<file path="src/rtl/addsub_pkg.sv">
// Shared definitions for the pipelined adder/subtractor: op encodings,
// flag bit positions and a flag packing helper.
package addsub_pkg;

  typedef enum logic [1:0] {
    OP_ADD = 2'b00,
    OP_SUB = 2'b01,
    OP_ADC = 2'b10,
    OP_SBB = 2'b11
  } op_e;

  localparam int FLG_C = 0;
  localparam int FLG_V = 1;
  localparam int FLG_Z = 2;
  localparam int FLG_N = 3;

  function automatic logic [3:0] pack_flags(input logic n, input logic z,
                                            input logic v, input logic c);
    logic [3:0] f;
    f        = '0;
    f[FLG_N] = n;
    f[FLG_Z] = z;
    f[FLG_V] = v;
    f[FLG_C] = c;
    return f;
  endfunction

endpackage

</file>
<file path="src/rtl/cla_nbit.sv">
// WIDTH-bit adder built from 2-bit carry-lookahead groups with the group
// carry rippling between groups; also exposes the carry into the MSB.
module cla_nbit #(
  parameter int WIDTH = 8
) (
  input  logic [WIDTH-1:0] a_i,
  input  logic [WIDTH-1:0] b_i,
  input  logic             c_i,
  output logic [WIDTH-1:0] sum_o,
  output logic             cout_o,
  output logic             cmsb_o
);

  logic [WIDTH:0] c;

  assign c[0] = c_i;

  for (genvar gi = 0; gi < WIDTH / 2; gi++) begin : g_grp
    localparam int L = 2 * gi;
    logic g0, p0, g1, p1;

    assign g0 = a_i[L]   & b_i[L];
    assign p0 = a_i[L]   ^ b_i[L];
    assign g1 = a_i[L+1] & b_i[L+1];
    assign p1 = a_i[L+1] ^ b_i[L+1];

    // Group carry-out is formed directly from the group carry-in, not via c[L+1].
    assign c[L+1] = g0 | (p0 & c[L]);
    assign c[L+2] = g1 | (p1 & g0) | (p1 & p0 & c[L]);

    assign sum_o[L]   = p0 ^ c[L];
    assign sum_o[L+1] = p1 ^ c[L+1];
  end

  assign cout_o = c[WIDTH];
  assign cmsb_o = c[WIDTH-1];

endmodule

</file>
<file path="src/rtl/addsub_pipe.sv">
// Two-stage valid/ready add/subtract pipeline: S1 registers operands, S2
// registers result and {N,Z,V,C}; a carry register chains ADC/SBB beats.
module addsub_pipe
  import addsub_pkg::*;
#(
  parameter int WIDTH = 8
) (
  input  logic             clk,
  input  logic             rst_n,
  input  logic             in_valid,
  output logic             in_ready,
  input  logic [WIDTH-1:0] a,
  input  logic [WIDTH-1:0] b,
  input  logic [1:0]       op,
  output logic             out_valid,
  input  logic             out_ready,
  output logic [WIDTH-1:0] s,
  output logic [3:0]       flags
);

  logic             s1_valid_q;
  logic [WIDTH-1:0] a_q, b_q;
  op_e              op_q;

  logic             out_valid_q;
  logic [WIDTH-1:0] s_q;
  logic [3:0]       flags_q;
  logic             cf_q;

  logic             adv2;
  logic             accept;
  logic [WIDTH-1:0] b_eff;
  logic             cin;
  logic [WIDTH-1:0] sum_d;
  logic             cout;
  logic             cmsb;
  logic [3:0]       flags_d;

  // S2 frees up when it is empty or being drained this cycle.
  assign adv2     = !out_valid_q || out_ready;
  assign in_ready = rst_n && (!s1_valid_q || adv2);
  assign accept   = in_valid && in_ready;

  // NOTE: every signal written in always_comb gets a default first, so no path leaves it unassigned and no latch is inferred.
  always_comb begin
    b_eff = b_q;
    cin   = 1'b0;
    case (op_q)
      OP_ADD: begin b_eff = b_q;  cin = 1'b0; end
      OP_SUB: begin b_eff = ~b_q; cin = 1'b1; end
      OP_ADC: begin b_eff = b_q;  cin = cf_q; end
      OP_SBB: begin b_eff = ~b_q; cin = cf_q; end
      default: ;
    endcase
  end

  cla_nbit #(.WIDTH(WIDTH)) u_cla (
    .a_i    (a_q),
    .b_i    (b_eff),
    .c_i    (cin),
    .sum_o  (sum_d),
    .cout_o (cout),
    .cmsb_o (cmsb)
  );

  assign flags_d = pack_flags(sum_d[WIDTH-1], (sum_d == '0), cmsb ^ cout, cout);

  // NOTE: operand registers are qualified by s1_valid_q and so carry no reset; only control and visible state are reset.
  always_ff @(posedge clk) begin
    if (accept) begin
      a_q  <= a;
      b_q  <= b;
      op_q <= op_e'(op);
    end
  end

  // NOTE: sequential state uses non-blocking assignments so every register samples pre-edge values.
  always_ff @(posedge clk) begin
    if (!rst_n) begin
      s1_valid_q  <= 1'b0;
      out_valid_q <= 1'b0;
      s_q         <= '0;
      flags_q     <= '0;
      cf_q        <= 1'b0;
    end else begin
      if (accept)    s1_valid_q <= 1'b1;
      else if (adv2) s1_valid_q <= 1'b0;

      if (adv2) begin
        out_valid_q <= s1_valid_q;
        if (s1_valid_q) begin
          s_q     <= sum_d;
          flags_q <= flags_d;
          cf_q    <= cout;
        end
      end
    end
  end

  assign out_valid = out_valid_q;
  assign s         = s_q;
  assign flags     = flags_q;

endmodule

</file>
<file path="config.mk">
export PLATFORM = ihp-sg13g2
export DESIGN_NAME = addsub_pipe
export DESIGN_NICKNAME = d
export VERILOG_FILES = /design/src/rtl/addsub_pkg.sv /design/src/rtl/cla_nbit.sv /design/src/rtl/addsub_pipe.sv
export SDC_FILE = /design/constraint.sdc
export NUM_CORES = 1
export LEC_CHECK = 0
export ABC_CLOCK_PERIOD_IN_PS = 5050
export BUFFER_PORTS_ARGS = -buffer_cell sg13g2_buf_4
export CAP_MARGIN = 25
export CORE_MARGIN = 20
export CORE_UTILIZATION = 47
export CTS_BUF_LIST = sg13g2_buf_8 sg13g2_buf_16
export DETAILED_ROUTE_END_ITERATION = 10
export PLACE_DENSITY = 0.67
export SYNTH_ARGS = -nofsm -noshare
export SYNTH_HDL_FRONTEND = slang
export SYNTH_HIERARCHICAL = 1
export SYNTH_SLANG_ARGS = --single-unit
</file>
<file path="constraint.sdc">
create_clock -name clk -period 5.05 [get_ports clk]
set_input_delay 1.01 -clock clk [delete_from_list [all_inputs] [get_ports clk]]
set_output_delay 1.01 -clock clk [all_outputs]
set_load 0.01 [all_outputs]
</file>
# Word-level counts from Yosys, hierarchy flattened
# Index checks and enable logic that the tools add are counted.
[totals] ff_bits=33 inputBits=22 out_inout_bits=14 wordCells=82
[op_classes] n_eq_ne=3 muxes=4 bitwise=54 n_reduce_logical=13
[op_table] op="$and A1 B1 Y1" n=24
[op_table] op="$xor A1 B1 Y1" n=17
[op_table] op="$pmux W8 S2" n=1
[op_table] op="$or A1 B1 Y1" n=12
[op_table] op="$logic_not A8 Y1" n=1
[op_table] op="$not A8 Y8" n=1
[op_table] op="$reduce_or A2 Y1" n=3
[op_table] op="$eq A2 B2 Y1 const B" n=2
[op_table] op="$pmux W1 S3" n=1
[op_table] op="$eq A2 B1 Y1 const B" n=1
[op_table] op="$logic_and A1 B1 Y1" n=2
[op_table] op="$logic_not A1 Y1" n=2
[op_table] op="$logic_not A2 Y1" n=1
[op_table] op="$logic_or A1 B1 Y1" n=2
[op_table] op="$mux W1" n=2
[op_table] op="$reduce_and A2 Y1" n=1
[op_table] op="$reduce_bool A2 Y1" n=1

# Longest topological paths before layout
[depth] ltp_word=15 ltp_mapped=11 ltp_nobuf=10

# Hierarchy
# The synthesis kept the hierarchy.
[by_module_without_submodules] module="addsub_pipe" n_inst=1 cells_each=116 area_per_inst_um2=2556.5 seq_area_each_um2=1518.7
[by_module_without_submodules] module="cla_nbit" n_inst=1 cells_each=53 area_per_inst_um2=582.3 seq_area_each_um2=0.0

# Worst setup path before layout
# Ideal clock, no wire load.
[synth_path] path_type="input port to output port" startpoint="in out_ready" endpoint="out in_ready" arrival_time_ps=1245 required_ps=4040 setup_slack_ps=2795 path_stages=2 path_buffers=0 cell_sequence="nand3b_1 > and2_1"
[synth_via] elab_chain_len=3
[synth_rtl] item="start, declared" line="addsub_pipe.sv:16" source="input logic out_ready,"
[synth_rtl] item="$logic_or A1 B1 Y1" line="addsub_pipe.sv:40" source="assign adv2 = !out_valid_q || out_ready;"
[synth_rtl] item="$logic_or A1 B1 Y1" line="addsub_pipe.sv:41" source="assign in_ready = rst_n && (!s1_valid_q || adv2);"
[synth_rtl] item="$logic_and A1 B1 Y1" line="addsub_pipe.sv:41"
[synth_rtl] item="end, declared" line="addsub_pipe.sv:11" source="output logic in_ready,"
# No other way between the ends.

# Final worst setup path
# Ends and elaborated chain as after synthesis.

==> out/metrics.csv <==
metric;value;unit
Clock transition at path regs;0.02;ns
Worst setup SP type;input port;
Detail Route Antenna Nets;0;
layout net count;266;
crit path max fanout;3;
CTS Sinks;31;
standard-cell rows;20;
GRT overflow;0;
routed wire length;4900;um
total track usage;5.11;%
final period utilization;47.6;%
Crit path max-delay family;simple AND/OR/NAND/NOR gates;
Distinct cells, synth;30;
Post-Synthesis Cells;169;
postcts setup bufs;0;
Longest Clk Path Bufs;2;
final setup violating endpoints;0;
Final Cell Area;0.00402;mm^2
CP most frequent cell;buf_4;
final hold vios;0;
GP Congestion;0.489;
Bufs and invs on worst path;2;
Mapped Area;0.00314;mm^2
Resize count post-CTS;0;
H-tree Lvls;3;
f_max;416;MHz
fin cells;243;
Fillers;309;
YS warnings;4;
number of buffers added on ports;35;
CP Capture Type;output port;
sequential element share of the synthesized area;48.4;%
Die ar.;0.0148;mm^2
Max Clock Skew;0.000965;ns
fraction of layout cells with a size suffix above 1;23.5;%
Initial DRC Count;41;
die span in y;122;um
Worst Path Required;4.04;ns
Synth Register Bits;31;
Initial Utilization;51.2;%
worst path cell trace;buf_4, nand3b_1, and2_1, buf_4;
largest net degree at the start of global routing;9;
RSZ-0062 raised after global routing;false;
DRC;0;
pre-CTS WS;2.64;ns
Num CTS Buffers;9;
dpl cell area;0.00380;mm^2
PwrDens;197;mW/mm^2
run status;completed;
CP max stage delay;0.14;ns
CP max stage cell;nand3b_1;
Pins Over Slew Limit;0;
detailed-route vias per instance;5.13;
first-pass detailed-route iteration total;4;
PnR worst setup slack;2.65;ns
I/O pin cnt;36;
Avg Cell Area, Syn;18.6;um^2
setup TNS;0;ns
Design Power;0.000791;W
post-layout min period;2.40;ns
top cells by area, synth;dfrbpq_1 (48%), mux2_1 (6.4%), xnor2_1 (6.0%);
leak pwr;159;nW
DP Wirelength;4120;um
total number of vias;1247;
top-count cell post-synth;dfrbpq_1;
worst slew pin tran;0.303;ns
first-pass GRT wire length;8090;um
Crit Path Category;input port to output port;
Area Overhead vs Synth;28.0;%
max-fanout violation count;0;
WL/cell;20.2;um
Placed Cells;233;
top_reg_cell synth;dfrbpq_1;
synth cell count leaders;dfrbpq_1 (31), o21ai_1 (15), a21oi_1 (14);
Max Cap Viol;0;
proportion of netlist area held by the largest area contributor;48.4;%
Max-slew headroom;87.9;%
vias in the first global route;1350;
die width;122;um
CTS root buffer;buf_8;
class of the worst hold path;register to register;
# diodes;0;
Worst EP arrival;1.39;ns
Clk Latency, worst-skew pair;0.16;ns
initial antenna violation count;0;
CTS tree;done;
cell taking the most area after synthesis;dfrbpq_1;
cts hold-fix bufs;0;
# Taps;0;
total core area;0.00613;mm^2
worst-case vdd ir drop;2.65;mV
## worst reg2reg max path, stage delays in order (launching register included)
cell and delay [ns]:
dfrbpq_1 0.23, buf_1 0.21, xor2_1 0.23, a21oi_2 0.11
nor3_2 0.17, nor3_1 0.07, o21ai_1 0.15, a21oi_1 0.11
xnor2_1 0.14, nor4_1 0.16, nand4_1 0.15, a21oi_1 0.08
## per-stage QoR
step	hold WS, ns	utilization [%]
finish	0.300	65.5
global route	0.314	65.5
CTS	0.299	65.5
detailed placement	0.291	62.0
global placement	0.291	62.0
floorplan	0.294	-
## flip-flops by register name (all words and copies together) (netlist names)
signal	count
a_q	8
b_q	8
s	8
flags	3
op_q	2
out_valid	1
s1_valid_q	1
## layout by cell type, fill, tap and decap left out, types with 9 or more instances in the layout
cell	n
a21oi_1	14
nand3_1	11
xnor2_1	13
xor2_1	12
o21ai_1	15
buf_4	35
buf_1	9
dfrbpq_1	31
tiehi	31
mux2_1	11
buf_8	9
nor2_1	9
## routing by layer
| metal | track usage [%] | routed length [um] | vias to the layer above |
|---|---|---|---|
| Metal4 | 0 | 45 | 0 |
| Metal2 | 13.1 | 2810 | 510 |
| Metal5 | 0 | 0 | - |
| Metal1 | - | - | 727 |
| Metal3 | 7.97 | 2050 | 10 |
## layout make-up
cell class | instances | area, um^2 | area share (%)
tie cells | 31 | 225 | 5.60
inverters | 6 | 32.7 | 0.813
flip-flops and latches | 31 | 1520 | 37.8
clock buffers | 9 | 212 | 5.28
repair buffers | 44 | 573 | 14.3
multi-input cells | 121 | 1450 | 36.1
clock inverters | 1 | 5.44 | 0.135
## power breakdown
group / internal (W) / switching [W]
clock: 0.000131 / 0.0000642
sequential: 0.000376 / 0.0000183
combinational: 0.000103 / 0.0000990
total: 0.000610 / 0.000182
## path summary, 6_finish.rpt
| path | startpoint | to | slack (ns) | cells after the start |
|---|---|---|---|---|
| worst max-delay path | out_ready | in_ready | 2.65 | 4 |
| worst min-delay path | flags[1] | flags[1] | 0.30 | 2 |
| worst max register to register | op_q[0] | flags[2] | 3.11 | 11 |
| worst min register to register | flags[1] | flags[1] | 0.30 | 2 |
## cell families after synthesis
| kind of cell | after synthesis | share of synthesized area [%] |
|---|---|---|
| other | 1 | 0.231 |
| flip-flops | 31 | 48.4 |
| AND/OR/NAND/NOR | 41 | 12.0 |
| AO/OA/AOI/OAI | 36 | 11.3 |
| XOR/XNOR | 25 | 11.6 |
| buffers and inverters | 16 | 5.14 |
| multiplexers | 19 | 11.4 |
(Power assumes the default switching activity.)
